### src/rtl/pc_pkg.sv
// pc_pkg: shared encodings for the program-counter unit.
// Provides npc_sel codes, FSM state type, vector defaults, offset helper.
package pc_pkg;

   localparam logic [1:0] NPC_SEQ = 2'b00;
   localparam logic [1:0] NPC_BR  = 2'b01;
   localparam logic [1:0] NPC_J   = 2'b10;
   localparam logic [1:0] NPC_JR  = 2'b11;

   localparam logic [31:0] RESET_VECTOR_DEF = 32'h0040_0000;
   localparam logic [31:0] EXC_VECTOR_DEF   = 32'h0040_0004;

   typedef enum logic [1:0] {
      S_BOOT = 2'd0,
      S_RUN  = 2'd1,
      S_HOLD = 2'd2
   } pc_state_t;

   // Word offset of a branch, sign-extended to a byte offset.
   function automatic logic [31:0] br_offset(
      input logic [15:0] imm
   );
      return {{14{imm[15]}}, imm, 2'b00};
   endfunction

endpackage

### src/rtl/pc_next_unit_if.sv
// pc_next_unit_if: redirect requests into the PC unit and PC state out.
// master = decode/CP0 side, slave = pc_next_unit.
interface pc_next_unit_if;

   logic        ena;
   logic        stall;
   logic [1:0]  npc_sel;
   logic        br_taken;
   logic [15:0] imm16;
   logic [25:0] jidx;
   logic [31:0] rs_data;
   logic        exc_req;
   logic        eret;
   logic [31:0] epc;
   logic [31:0] pc_out;
   logic [31:0] pc_plus4;
   logic        pc_valid;
   logic        exc_taken;

   modport master (
      output ena, stall, npc_sel, br_taken, imm16,
      output jidx, rs_data, exc_req, eret, epc,
      input  pc_out, pc_plus4, pc_valid, exc_taken
   );

   modport slave (
      input  ena, stall, npc_sel, br_taken, imm16,
      input  jidx, rs_data, exc_req, eret, epc,
      output pc_out, pc_plus4, pc_valid, exc_taken
   );

endinterface

### src/rtl/pc_incr.sv
// pc_incr: 32-bit +4 incrementer, wraps modulo 2^32.
// Ports: a (in, 32) current PC; y (out, 32) a+4.
module pc_incr (
   input  logic [31:0] a,
   output logic [31:0] y
);

   assign y = a + 32'd4;

endmodule

### src/rtl/pc_next_unit.sv
// pc_next_unit: PC register, next-PC select, boot/hold FSM, pending exc.
// Ports: clk, rst (sync, active high); bus (slave) carries all else.
module pc_next_unit
   import pc_pkg::*;
#(
   parameter logic [31:0] RESET_VECTOR = RESET_VECTOR_DEF,
   parameter logic [31:0] EXC_VECTOR   = EXC_VECTOR_DEF
) (
   input logic             clk,
   input logic             rst,
   pc_next_unit_if.slave   bus
);

   pc_state_t   state_q;
   pc_state_t   state_d;
   logic [31:0] pc_q;
   logic        valid_q;
   logic        pending_q;
   logic        exc_q;
   logic [31:0] plus4;
   logic [31:0] npc;
   logic        update;
   logic        take_exc;

   pc_incr u_incr (
      .a (pc_q),
      .y (plus4)
   );

   always_ff @(posedge clk) begin
      if (rst) begin
         state_q <= S_BOOT;
      end else begin
         state_q <= state_d;
      end
   end

   always_comb begin
      state_d = state_q;
      if (bus.ena) begin
         unique case (state_q)
            S_BOOT:  state_d = S_RUN;
            S_RUN:   if (bus.stall) state_d = S_HOLD;
            S_HOLD:  if (!bus.stall) state_d = S_RUN;
            default: state_d = S_BOOT;
         endcase
      end
   end

   // RUN and HOLD both update on ena & ~stall; HOLD exit
   // therefore redirects in the same cycle it leaves.
   always_comb begin
      update   = bus.ena && !bus.stall
                 && (state_q != S_BOOT);
      take_exc = bus.exc_req || pending_q;
      npc      = plus4;
      if (take_exc) begin
         npc = EXC_VECTOR;
      end else if (bus.eret) begin
         npc = bus.epc;
      end else begin
         unique case (bus.npc_sel)
            NPC_BR: begin
               if (bus.br_taken)
                  npc = plus4 + br_offset(bus.imm16);
            end
            NPC_J:   npc = {plus4[31:28], bus.jidx, 2'b00};
            NPC_JR:  npc = bus.rs_data;
            default: npc = plus4;
         endcase
      end
   end

   always_ff @(posedge clk) begin
      if (rst) begin
         pc_q      <= RESET_VECTOR;
         valid_q   <= 1'b0;
         pending_q <= 1'b0;
         exc_q     <= 1'b0;
      end else begin
         // Pulse only on the cycle after the exception load.
         exc_q <= update && take_exc;
         if (update) begin
            pc_q      <= npc;
            pending_q <= 1'b0;
         end else if (bus.exc_req) begin
            pending_q <= 1'b1;
         end
         if (bus.ena && state_q == S_BOOT)
            valid_q <= 1'b1;
      end
   end

   assign bus.pc_out    = pc_q;
   assign bus.pc_plus4  = plus4;
   assign bus.pc_valid  = valid_q;
   assign bus.exc_taken = exc_q;

endmodule
### src/flat_wrapper.sv
// flat-port wrapper written by rule: the top's interface ports become plain ports
module pc_next_unit_flat import pc_pkg::*;
#(
   parameter logic [31:0] RESET_VECTOR = RESET_VECTOR_DEF,
   parameter logic [31:0] EXC_VECTOR   = EXC_VECTOR_DEF
)
  (clk, rst, bus_ena, bus_stall, bus_npc_sel, bus_br_taken, bus_imm16, bus_jidx, bus_rs_data, bus_exc_req, bus_eret, bus_epc, bus_pc_out, bus_pc_plus4, bus_pc_valid, bus_exc_taken);
  pc_next_unit_if bus_i ();
  input logic clk;
  input logic rst;
  input wire logic [$bits(bus_i.ena)-1:0] bus_ena;
  input wire logic [$bits(bus_i.stall)-1:0] bus_stall;
  input wire logic [$bits(bus_i.npc_sel)-1:0] bus_npc_sel;
  input wire logic [$bits(bus_i.br_taken)-1:0] bus_br_taken;
  input wire logic [$bits(bus_i.imm16)-1:0] bus_imm16;
  input wire logic [$bits(bus_i.jidx)-1:0] bus_jidx;
  input wire logic [$bits(bus_i.rs_data)-1:0] bus_rs_data;
  input wire logic [$bits(bus_i.exc_req)-1:0] bus_exc_req;
  input wire logic [$bits(bus_i.eret)-1:0] bus_eret;
  input wire logic [$bits(bus_i.epc)-1:0] bus_epc;
  output wire logic [$bits(bus_i.pc_out)-1:0] bus_pc_out;
  output wire logic [$bits(bus_i.pc_plus4)-1:0] bus_pc_plus4;
  output wire logic [$bits(bus_i.pc_valid)-1:0] bus_pc_valid;
  output wire logic [$bits(bus_i.exc_taken)-1:0] bus_exc_taken;
  assign bus_i.ena = bus_ena;
  assign bus_i.stall = bus_stall;
  assign bus_i.npc_sel = bus_npc_sel;
  assign bus_i.br_taken = bus_br_taken;
  assign bus_i.imm16 = bus_imm16;
  assign bus_i.jidx = bus_jidx;
  assign bus_i.rs_data = bus_rs_data;
  assign bus_i.exc_req = bus_exc_req;
  assign bus_i.eret = bus_eret;
  assign bus_i.epc = bus_epc;
  assign bus_pc_out = bus_i.pc_out;
  assign bus_pc_plus4 = bus_i.pc_plus4;
  assign bus_pc_valid = bus_i.pc_valid;
  assign bus_exc_taken = bus_i.exc_taken;
  pc_next_unit #(.RESET_VECTOR(RESET_VECTOR), .EXC_VECTOR(EXC_VECTOR)) u_core (.clk(clk), .rst(rst), .bus(bus_i));
endmodule
### config.mk
export PLATFORM = asap7
export DESIGN_NAME = pc_next_unit_flat
export DESIGN_NICKNAME = d
export VERILOG_FILES = /design/src/rtl/pc_pkg.sv /design/src/rtl/pc_next_unit_if.sv /design/src/rtl/pc_incr.sv /design/src/rtl/pc_next_unit.sv /design/src/flat_wrapper.sv
export SDC_FILE = /design/constraint.sdc
export NUM_CORES = 1
export LEC_CHECK = 0
export ABC_AREA = 0
export BUFFER_PORTS_ARGS = -buffer_cell BUFx2_ASAP7_75t_R
export CORE_MARGIN = 0.5
export CORE_UTILIZATION = 30
export CORNER = BC
export DETAILED_ROUTE_END_ITERATION = 10
export HOLD_SLACK_MARGIN = 12.0
export PLACE_DENSITY = 0.54
export SLEW_MARGIN = 20
export SYNTH_ARGS = -nofsm -noshare
export SYNTH_HDL_FRONTEND = slang
export SYNTH_SLANG_ARGS = --single-unit
export TNS_END_PERCENT = 10
### constraint.sdc
# times in ps, capacitances in fF
create_clock -name clk -period 480 [get_ports clk]
set_input_delay 24 -clock clk [delete_from_list [all_inputs] [get_ports clk]]
set_output_delay 24 -clock clk [all_outputs]
set_load 3 [all_outputs]
==> metrics.md, run 1 <==
| Metric | Value |
|---|---|
| Slowest stage delay, CP | `approximately 62 ps` |
| #FFs+latches synth | `37` |
| Maxcap violations | `0` |
| Share of cells above drive strength 1 | `0.470` |
| Power per Cell Area | `3740 mW/mm²` |
| FMAX | `around 2300 MHz` |
| Post-DP Area | `roughly 110 µm²` |
| Initial DRC count | `260` |
| Commonest non-fill, non-tap cell in the layout | `BUFx2` |
| Final hold vios | `0` |
| TritonCTS clock tree | `done` |
| Nets | `about 1.1k` |
| Worst Max-Slew Pin Slew | `164 ps` |
| Crit path kind | `reg2reg` |
| Reported net switching power | `0.143 mW` |
| Worst endpoint required time | `approximately 510 ps` |
| I/O Buffers | `180` |
| Final Critical Period | `between 400 and 500 ps` |
| Top FF cell, synth | `DFFHQNx1` |
| # fillers | `between 1.5k and 2k` |
| GPL Wtd Cong | `0.594` |
| Multi-input gate area | `between 70 and 80 µm²` |
| Worst slew margin | `0.487` |
| Die W | `between 15 and 20 µm` |
| CP arrival | `~470 ps` |
| Pre-antenna DRT Iters | `4` |
| Clock insertion delay at the later pin of the skew report | `between 40 and 50 ps` |
| Antenna cell count | `0` |
| Sequential fraction of the synthesis area | `0.115` |
| Slew Viols, Final | `0` |
| Most frequent cells in the layout | `201 x BUFx2, 77 x INVx1, 73 x AO21x1` |
| VDD IR-drop max | `0.00172 V` |
| Largest fanout on the critical path | `13` |
| H-tree depth | `2` |
| Number of top-level pins | `around 180` |
| Synth warnings | `1` |
| Die area | `348 µm²` |
| Worst Path Buf+Inv | `2` |
| Yosys cell types | `46` |
| Total GRT Usage | `0.104` |
| Part of the power in registers | `0.305` |
| Clk sinks | `37` |
| Setup violators final | `0` |
| Hold/Removal Path Class | `in2reg` |
| Max Clock Skew | `approximately 3.1 ps` |
| Setup TNS | `0 ps` |
| Setup crit start kind | `register` |
| Post-route ant nets | `0` |
| Avg Inst Size Synth | `roughly 0.11 µm²` |
| Clock Root Buffer | `BUFx4` |
| Area delta synth->final | `16.1%` |
| CP cell instances | `OR5x1 -> NOR3x2 -> NAND2x1 -> XNOR2x2 -> INVx1 -> OR4x1 -> NAND2x1 -> OA21x2 -> AOI211x1 -> OA21x2 -> XNOR2x1 -> OA222x2 -> BUFx2 -> NOR2x1` |
| Hpwl dp | `around 2.3 mm` |
| Power, Total | `roughly 0.4 mW` |
| Vias after detailed routing | `8,993` |
| Tcrit/Tclk final | `0.901` |
| Sw Ratio | `0.353` |
| Netlist Area Pre-Place | `around 94 µm²` |
| Largest delay share family, worst path | `simple AND/OR/NAND/NOR gates` |
| DRC violation count after routing | `0` |
| Combinational power share | `0.432` |
| Die Y | `18.7 µm` |
| Vias in the first global route | `between 7k and 8k` |
| Row cnt | `65` |
| Total gr overflow | `0` |
| WL/cell | `2.72 µm` |
| DR vias/cell | `between 7 and 8` |
| Clock power share | `0.263` |
| Reg area | `roughly 11 µm²` |
| RSZ-0062 raised after global routing | `no` |
| Final instance area | `109 µm²` |
| Lkg Pwr | `approximately 75 nW` |
| Pint | `approximately 0.26 mW` |
| Drt total wl | `roughly 3.1 mm` |
| Post-CTS setup buffers | `0` |
| Largest net degree at the start of global routing | `36` |
| Critical path's slowest cell | `DFFHQNx1` |
| Global-route wire length before repair | `around 4.5 mm` |
| Reg clk slew, reported paths | `roughly 21 ps` |
| Status | `completed` |
| Setup crit end kind | `register` |
| Core footprint | `~300 µm²` |
| CTS max path bufs | `2` |
| Post-Synthesis Cells | `843` |
| CTS Buf Count | `5` |
| Ys async rst share | `0` |
| Initial core utilization | `0.303` |
| Syn Nets | `960` |
[synth_stat cells, types with 9 or more instances]
| master | number | share of area |
|---|---|---|
| AND3x1 | 41 | 0.038 |
| DFFHQNx1 | 37 | 0.12 |
| OR4x1 | 25 | 0.027 |
| BUFx2 | 55 | 0.043 |
| XNOR2x1 | 9 | 0.017 |
| AO32x1 | 11 | 0.014 |
| NOR2x1 | 29 | 0.027 |
| AND4x1 | 11 | 0.012 |
| OR2x2 | 24 | 0.022 |
| XNOR2x2 | 55 | 0.094 |
| AOI21x1 | 19 | 0.024 |
| INVx1 | 77 | 0.036 |
| AO21x1 | 73 | 0.068 |
| OA21x2 | 48 | 0.052 |
| OA211x2 | 19 | 0.024 |
| AO221x1 | 28 | 0.044 |
| OAI21x1 | 27 | 0.034 |
| OR5x1 | 12 | 0.015 |
| AND2x2 | 63 | 0.059 |
| OR3x1 | 41 | 0.038 |
| NAND2x1 | 47 | 0.044 |
[worst paths after layout]
| path | start | endpoint | slack, ps | cells past startpoint |
|---|---|---|---|---|
| worst max-delay path | u_core.bus.pc_out[2]$_SDFFE_PP0P_ | u_core.bus.pc_out[30]$_SDFFE_PP0P_ | 47 | 14 |
| worst min-delay path | bus_epc[7] | u_core.bus.pc_out[7]$_SDFFE_PP0P_ | 14 | 5 |
| worst max register to register | u_core.bus.pc_out[2]$_SDFFE_PP0P_ | u_core.bus.pc_out[30]$_SDFFE_PP0P_ | 47 | 14 |
| worst min register to register | u_core.bus.pc_valid$_SDFFE_PP0P_ | u_core.bus.pc_valid$_SDFFE_PP0P_ | 47 | 2 |
[power by group through the flow]
stage | Sequential, mW | Clock, mW | Combinational, mW
final | 0.124 | 0.107 | 0.176
after floorplan | 0.127 | 0 | 0.132
after CTS | 0.124 | 0.109 | 0.176
after global placement | 0.129 | 0 | 0.172
after global routing | 0.124 | 0.113 | 0.182
after detailed placement | 0.129 | 0 | 0.172
[layer usage]
metal  vias to the layer above  GRT usage  wire (µm)
M1                        3315          -          -
M2                        4946      0.256       1250
M3                         638      0.206       1440
M4                          94     0.0271        321
M5                           0     0.0142         60
M6                           0          0          0
M7                           -          0          0
[logic make-up (layout without fill, tap and decap cells)]
family,count (synthesis),after routing,share of synthesized area
flops,37,37,0.115
buf+inv,147,301,0.0969
xor+xnor,71,71,0.123
fa+ha+maj,8,8,0.0128
compound gates,266,266,0.334
simple gates,314,314,0.318
[state kept, by name, summed over array words and instances, names as in the netlist]
name,count
u_core.bus.pc_out,32
u_core.state_q,2
u_core.bus.exc_taken,1
u_core.bus.pc_valid,1
u_core.pending_q,1
[per-stage QoR]
stage	worst slack, ps	utilization	hold WS (ps)	cells
floorplan	85.2	-	34.2	843
global placement	62.6	0.343	46.4	1098
detailed placement	59.4	0.343	46.5	1098
CTS	51.5	0.352	12.5	1127
global route	36.2	0.352	12.2	1127
finish	47.4	0.352	14.0	1127
[repair_timing]
action	in CTS	in global routing
resized for setup	0	0
endpoints found under the hold margin	17	0
hold buffers	21	0
[cell type report]
class / count / share of cell area
Clock buffer: 6 / 0.00873
Clock inverter: 2 / 0.00161
Timing Repair Buffer: 212 / 0.144
Tap cell: 130 / 0.0349
Sequential cell: 37 / 0.0993
Inverter: 81 / 0.0332
Multi-Input combinational cell: 659 / 0.678
[worst min-delay path, cell delays in order]
cell and delay, ps:
BUFx2 11, OAI21x1 7, AO21x1 11, OA21x2 13, NOR2x1 6
Power figures use the tool's default switching activity.
==> run 2: changes to the inputs <==
--- a/config.mk
+++ b/config.mk
@@ -6,7 +6,7 @@
 export NUM_CORES = 1
 export LEC_CHECK = 0
 export ABC_AREA = 0
-export BUFFER_PORTS_ARGS = -buffer_cell BUFx2_ASAP7_75t_R
+export BUFFER_PORTS_ARGS = -buffer_cell BUFx3_ASAP7_75t_R
 export CORE_MARGIN = 0.5
 export CORE_UTILIZATION = 30
 export CORNER = BC
==> run 2 against run 1 <==
  * Sequential share of layout area shrank 0.27 points
  * First-iteration DRC count fell by 20%
  * Power is 2.9% higher
  * Sequential power is essentially flat
  * Critical path type unchanged
==> metrics.md, run 2 (synthesis gave the netlist of run 1 again) <==
| Metric | Value |
|---|---|
| Worst Max-Slew Pin Slew | `177 ps (+12.4 ps)` |
| Sw Ratio | `0.350 (-0.00307)` |
| Worst reg-to-reg setup slack | `37 ps (-11 ps)` |
| Crit path kind | `reg2reg` |
| DR vias/cell | `7.86 (-1.5%)` |
| Maxcap violations | `0 (unchanged)` |
| Total GRT Usage | `0.106 (+0.00138)` |
| Worst reg-to-reg path cell count | `14 (unchanged)` |
| CTS-repair resized insts | `0 (unchanged)` |
| Tcrit/Tclk final | `0.924 (+0.0226)` |
| Clock power share | `0.262 (about the same)` |
| Hpwl dp | `2.32 mm (+0.67%)` |
| Total gr overflow | `0 (unchanged)` |
| Core footprint | `309 µm² (unchanged)` |
| Status | `completed` |
| Antenna cell count | `0 (unchanged)` |
| Critical R2R Capture | `u_core.bus.pc_out[21]$_SDFFE_PP0P_` |
| Inst Count DP | `1,096 (-0.18%)` |
| Power per Cell Area | `3750 mW/mm² (+0.13%)` |
| Setup crit end kind | `register` |
| DRC violation count after routing | `0 (unchanged)` |
| Hold_sp | `bus_epc[12]` |
| Clock Root Buffer | `BUFx4` |
| Die area | `348 µm² (unchanged)` |
| Max FFs per register | `32 (unchanged)` |
| TritonCTS clock tree | `done` |
| Number of top-level pins | `181 (unchanged)` |
| RSZ-0062 raised after global routing | `no` |
| Clk sinks | `37 (unchanged)` |
| Row cnt | `65 (unchanged)` |
| Nets | `1,119 (+0.54%)` |
| Clock insertion delay at the later pin of the skew report | `46 ps (about the same)` |
| Lkg Pwr | `80.3 nW (+6.7%)` |
| CP arrival | `482 ps (+15 ps)` |
| Post-route ant nets | `0 (unchanged)` |
| FF-to-FF Start | `u_core.bus.pc_out[2]$_SDFFE_PP0P_` |
| Global-route wire length before repair | `4.49 mm (+0.90%)` |
| Pre-antenna DRT Iters | `4 (unchanged)` |
| Initial DRC count | `207 (-20%)` |
| WL/cell | `2.74 µm (+0.54%)` |
| Drt total wl | `3.10 mm (+1.1%)` |
| CTS max path bufs | `2 (unchanged)` |
| Final Non-Filler Cells | `1,133 (+0.53%)` |
| CTS Buf Count | `5 (unchanged)` |
| Reg clk slew, reported paths | `23 ps (+2 ps)` |
| Share of cells above drive strength 1 | `0.474 (+0.00317)` |
| Initial core utilization | `0.303 (unchanged)` |
| Part of the power in registers | `0.296 (-0.009)` |
| Die W | `18.7 µm (unchanged)` |
| Die Y | `18.7 µm (unchanged)` |
| Hold/Removal Path Class | `in2reg` |
| GPL Wtd Cong | `0.597 (+0.62%)` |
| Setup TNS | `0 ps (unchanged)` |
| Worst hold margin | `14.0 ps (+0.0674 ps)` |
| VDD IR-drop max | `0.00149 V (-13%)` |
| Worst endpoint required time | `518 ps (+4 ps)` |
| # fillers | `1,622 (+1.1%)` |
| Hold-critical path depth | `3 (-2)` |
| Vias after detailed routing | `8,908 (-0.95%)` |
| Setup crit start kind | `register` |
| Largest net degree at the start of global routing | `40 (+11%)` |
| H-tree depth | `2 (unchanged)` |
| FMAX | `2260 MHz (-2.4%)` |
| Pint | `0.272 mW (+3.4%)` |
| Final hold vios | `0 (unchanged)` |
| Final Critical Period | `443 ps (+10.8 ps)` |
| Max Clock Skew | `2.91 ps (-0.149 ps)` |
| Area delta synth->final | `19.3%` |
| Hold endpoint | `u_core.bus.pc_out[12]$_SDFFE_PP0P_` |
| Worst slew margin | `0.448 (-0.0389)` |
| Reported net switching power | `0.146 mW (+2.0%)` |
| Slew Viols, Final | `0 (unchanged)` |
| Combinational power share | `0.442 (+0.010)` |
| Vias in the first global route | `7,976 (+2.6%)` |
| Util after Layout | `0.361 (+0.00982)` |
| Most frequent cells in the layout | `189 x BUFx3, 77 x INVx1, 73 x AO21x1` |
| Largest fanout on the critical path | `17 (+4)` |
| I/O Buffers | `180 (unchanged)` |
| Commonest non-fill, non-tap cell in the layout | `BUFx3` |
| Setup violators final | `0 (unchanged)` |
[run 2: cell types whose count changed in the layout (fill, tap and decap cells not counted)]
cell and change:
BUFx2 -172, BUFx3 +178
[run 2: worst max-delay path, cell delays in order (launching register included)]
cell and delay, ps:
DFFHQNx1 61, OR5x1 66, BUFx3 37, OR4x1 30
AND4x1 15, OA33x2 28, AO221x1 30, AO211x2 20
NAND3x1 24, XNOR2x2 28, AND2x2 15, XNOR2x2 24
OR3x1 23, AOI21x1 8, BUFx2 16
[run 2: metal layers]
| layer | routed length, µm | up-vias | part of all wire | global-route usage |
|---|---|---|---|---|
| M1 | - | 3327 | - | - |
| M2 | 1240 | 4862 | 0.40 | 0.251 |
| M3 | 1480 | 622 | 0.48 | 0.213 |
| M4 | 317 | 97 | 0.10 | 0.0305 |
| M5 | 68 | 0 | 0.022 | 0.0162 |
| M6 | 0 | 0 | 0 | 0 |
| M7 | 0 | - | 0 | 0 |
[run 2: through the flow]
step | setup slack (ps) | power, mW | cell area, µm²
after detailed placement | 58.0 | 0.309 | 108
after CTS | 43.6 | 0.420 | 112
after global placement | 61.5 | 0.309 | 108
after floorplan | 85.2 | 0.258 | 93.5
after global routing | 32.0 | 0.430 | 112
final | 36.6 | 0.418 | 112
[run 2: cell type report]
| class | instances | area (µm²) | area share |
|---|---|---|---|
| clock inverters | 2 | 0.175 | 0.00157 |
| repair buffers | 218 | 18.6 | 0.167 |
| well taps | 130 | 3.79 | 0.0340 |
| inverters | 81 | 3.60 | 0.0323 |
| flip-flops and latches | 37 | 10.8 | 0.0966 |
| clock buffers | 6 | 0.948 | 0.00849 |
| multi-input cells | 659 | 73.7 | 0.660 |
[run 2: worst max-delay path by stage]
stage | endpoint | startpoint | depth (start not counted) | slack, ps
finish | u_core.bus.pc_out[21]$_SDFFE_PP0P_ | u_core.bus.pc_out[2]$_SDFFE_PP0P_ | 14 | 37
global route | u_core.bus.pc_out[21]$_SDFFE_PP0P_ | u_core.bus.pc_out[2]$_SDFFE_PP0P_ | 14 | 32
CTS | u_core.bus.pc_out[21]$_SDFFE_PP0P_ | u_core.bus.pc_out[2]$_SDFFE_PP0P_ | 14 | 44
detailed placement | u_core.bus.pc_out[24]$_SDFFE_PP0P_ | u_core.bus.pc_out[2]$_SDFFE_PP0P_ | 13 | 58
global placement | u_core.bus.pc_out[21]$_SDFFE_PP0P_ | u_core.bus.pc_out[2]$_SDFFE_PP0P_ | 13 | 62
floorplan | u_core.bus.pc_out[21]$_SDFFE_PP0P_ | u_core.bus.pc_out[2]$_SDFFE_PP0P_ | 17 | 85
[run 2: timing repair]
item,in CTS,in global routing
setup endpoints to repair,0,0
setup buffers,0,0
hold buffers,29,0
hold endpoints to repair,24,0
[run 2: power groups by stage]
stage / clock network, mW / registers, mW / logic (mW)
floorplan: 0 / 0.127 / 0.132
global placement: 0 / 0.129 / 0.180
detailed placement: 0 / 0.129 / 0.180
CTS: 0.112 / 0.124 / 0.185
global route: 0.114 / 0.124 / 0.192
finish: 0.110 / 0.124 / 0.185
==> run 3: changes to the inputs <==
--- a/config.mk
+++ b/config.mk
@@ -10,6 +10,7 @@
 export CORE_MARGIN = 0.5
 export CORE_UTILIZATION = 30
 export CORNER = BC
+export CTS_BUF_LIST = BUFx4_ASAP7_75t_R BUFx8_ASAP7_75t_R
 export DETAILED_ROUTE_END_ITERATION = 10
 export HOLD_SLACK_MARGIN = 12.0
 export PLACE_DENSITY = 0.54
==> constraint.sdc (replaced) <==
# times in ps, capacitances in fF
create_clock -name clk -period 565 [get_ports clk]
set_input_delay 28.25 -clock clk [delete_from_list [all_inputs] [get_ports clk]]
set_output_delay 28.25 -clock clk [all_outputs]
set_load 3 [all_outputs]
==> run 3 against run 2 <==
  * Power shrank 21%
  * Global-route usage down 0.15 points
  * Sequential share of layout area up 0.12 points
  * Hold slack better by 0.19 ps
  * Combinational power is 16% lower
  * Largest cell class unchanged
==> metrics.md, run 3 (synthesis gave the netlist of run 1 again) <==
| Metric | Value |
|---|---|
| Reg area | `10.8 µm² (unchanged)` |
| Drt total wl | `3.03 mm (-2.3%)` |
| Maxcap violations | `0 (unchanged)` |
| Antenna cell count | `0 (unchanged)` |
| Power per Cell Area | `3000 mW/mm² (-20%)` |
| Setup crit start | `u_core.bus.pc_out[2]$_SDFFE_PP0P_` |
| Row cnt | `65 (unchanged)` |
| Worst slew margin | `0.483 (+0.0343)` |
| Nets | `1,103 (-1.4%)` |
| Setup TNS | `0 ps (unchanged)` |
| Number of top-level pins | `181 (unchanged)` |
| Worst Path Buf+Inv | `1 (-1)` |
| Worst endpoint required time | `599 ps (+81 ps)` |
| H-tree depth | `2 (unchanged)` |
| Clk sinks | `37 (unchanged)` |
| Clock insertion delay at the later pin of the skew report | `46 ps (about the same)` |
| FMAX | `2240 MHz (-0.59%)` |
| I/O Buffers | `180 (unchanged)` |
| GPL Wtd Cong | `0.575 (-3.7%)` |
| Vias after detailed routing | `8,659 (-2.8%)` |
| Post-CTS setup buffers | `0 (unchanged)` |
| Clock Root Buffer | `BUFx4` |
| Slowest stage delay, CP | `69 ps (+3 ps)` |
| Max Clock Skew | `3.57 ps (+0.656 ps)` |
| Initial DRC count | `205 (-0.97%)` |
| CP dominant cell by count | `XNOR2x2` |
| Pre-antenna DRT Iters | `4 (unchanged)` |
| Largest delay share family, worst path | `simple AND/OR/NAND/NOR gates` |
| Largest net degree at the start of global routing | `40 (unchanged)` |
| Die Y | `18.7 µm (unchanged)` |
| Crit path kind | `reg2reg` |
| VDD IR-drop max | `0.000894 V (-40%)` |
| CP arrival | `480 ps (-2 ps)` |
| Inst Count DP | `1,091 (-0.46%)` |
| Most frequent cells in the layout | `184 x BUFx3, 77 x INVx1, 73 x AO21x1` |
| DR vias/cell | `7.75 (-1.4%)` |
| # fillers | `1,610 (-0.74%)` |
| Worst reg-to-reg setup slack | `119 ps (+82 ps)` |
| Core footprint | `309 µm² (unchanged)` |
| Max FFs per register | `32 (unchanged)` |
| Area delta synth->final | `17.9%` |
| Die area | `348 µm² (unchanged)` |
| Hold-critical path depth | `4 (+1)` |
| Critical path's slowest cell | `OR5x1` |
| Commonest non-fill, non-tap cell in the layout | `BUFx3` |
| Initial core utilization | `0.303 (unchanged)` |
| Status | `completed` |
| CTS Hold Bufs | `15 (-48%)` |
| Setup crit start kind | `register` |
| CTS Buf Count | `5 (unchanged)` |
| Hold_sp | `bus_stall` |
| DRC violation count after routing | `0 (unchanged)` |
| Final Critical Period | `446 ps (+2.63 ps)` |
| Hold endpoint | `u_core.state_q[0]$_SDFFE_PP0P_` |
| Setup violators final | `0 (unchanged)` |
| Slew Viols, Final | `0 (unchanged)` |
| Setup crit end kind | `register` |
| TritonCTS clock tree | `done` |
| Largest fanout on the critical path | `17 (unchanged)` |
| CTS-repair resized insts | `0 (unchanged)` |
| WL/cell | `2.71 µm (-0.92%)` |
| Critical R2R Capture | `u_core.bus.pc_out[21]$_SDFFE_PP0P_` |
| Worst reg-to-reg path cell count | `13 (-1)` |
| Lkg Pwr | `78.9 nW (-1.8%)` |
| Total gr overflow | `0 (unchanged)` |
| Tcrit/Tclk final | `0.789 (-0.134)` |
| Die W | `18.7 µm (unchanged)` |
| FF-to-FF Start | `u_core.bus.pc_out[2]$_SDFFE_PP0P_` |
| Worst Max-Slew Pin Slew | `166 ps (-11.0 ps)` |
| Reg clk slew, reported paths | `21 ps (about the same)` |
| Hpwl dp | `2.27 mm (-1.9%)` |
| Vias in the first global route | `7,816 (-2.0%)` |
| Final WS setup | `119 ps (+82.4 ps)` |
| CTS max path bufs | `2 (unchanged)` |
| Total GRT Usage | `0.104 (-0.00147)` |
| Final Non-Filler Cells | `1,117 (-1.4%)` |
| Post-place setup slack | `129 ps (+71.4 ps)` |
| Final hold vios | `0 (unchanged)` |
| Post-route ant nets | `0 (unchanged)` |
| Multi-input gate area | `73.7 µm² (unchanged)` |
| RSZ-0062 raised after global routing | `no` |
| Hold/Removal Path Class | `in2reg` |
| Share of cells above drive strength 1 | `0.465 (-0.00853)` |
| Global-route wire length before repair | `4.45 mm (-1.1%)` |
| CP cell instances | `OR5x1 -> BUFx3 -> OR2x2 -> XOR2x2 -> OR4x1 -> AO221x1 -> AO211x2 -> NAND3x1 -> XNOR2x2 -> AND2x2 -> XNOR2x2 -> OR3x1 -> AOI21x1` |
run 3: cell types whose count changed in the layout (fill, tap and decap cells not counted), sizes merged:
cell / previous run / this run
BUF: 224 / 207
INV: 83 / 84
run 3: worst max path at each step:
stage | depth (start not counted) | to
2_1_floorplan | 17 | u_core.bus.pc_out[21]$_SDFFE_PP0P_
3_3_place_gp | 13 | u_core.bus.pc_out[21]$_SDFFE_PP0P_
3_5_place_dp | 13 | u_core.bus.pc_out[21]$_SDFFE_PP0P_
4_1_cts | 13 | u_core.bus.pc_out[21]$_SDFFE_PP0P_
5_1_grt | 13 | u_core.bus.pc_out[21]$_SDFFE_PP0P_
6_report | 13 | u_core.bus.pc_out[21]$_SDFFE_PP0P_
run 3: power breakdown:
group	internal, mW	switching (mW)	total [mW]
logic	0.0815	0.0732	0.155
clock network	0.0249	0.0450	0.0699
registers	0.102	0.00433	0.106
total	0.208	0.122	0.331
run 3: area by class of cell:
cell class / count / share of cell area
Multi-Input combinational cell: 659 / 0.668
Timing Repair Buffer: 202 / 0.160
Sequential cell: 37 / 0.0979
Tap cell: 130 / 0.0344
Inverter: 81 / 0.0327
Clock buffer: 5 / 0.00463
Clock inverter: 3 / 0.00238
run 3: metal layers:
layer / wire length [µm] / track usage
M3: 1440 / 0.207
M2: 1240 / 0.250
M7: 0 / 0
M4: 274 / 0.0308
M5: 72 / 0.0161
M6: 0 / 0
run 3: tightest hold or removal path: cells and delay by family:
kind                   cells  cell delay, ps
AOI/OAI and AO/OA          2              28
buffers and inverters      1              10
and+or+nand+nor            1               6
run 3: stage by stage:
stage / hold WS [ps] / cell area, µm² / power, mW / utilization
after global placement: 46.8 / 108 / 0.262 / 0.349
after detailed placement: 46.7 / 108 / 0.262 / 0.349
after floorplan: 38.4 / 93.5 / 0.220 / -
after CTS: 12.3 / 110 / 0.331 / 0.355
final: 14.2 / 110 / 0.331 / 0.357
after global routing: 12.8 / 110 / 0.341 / 0.357
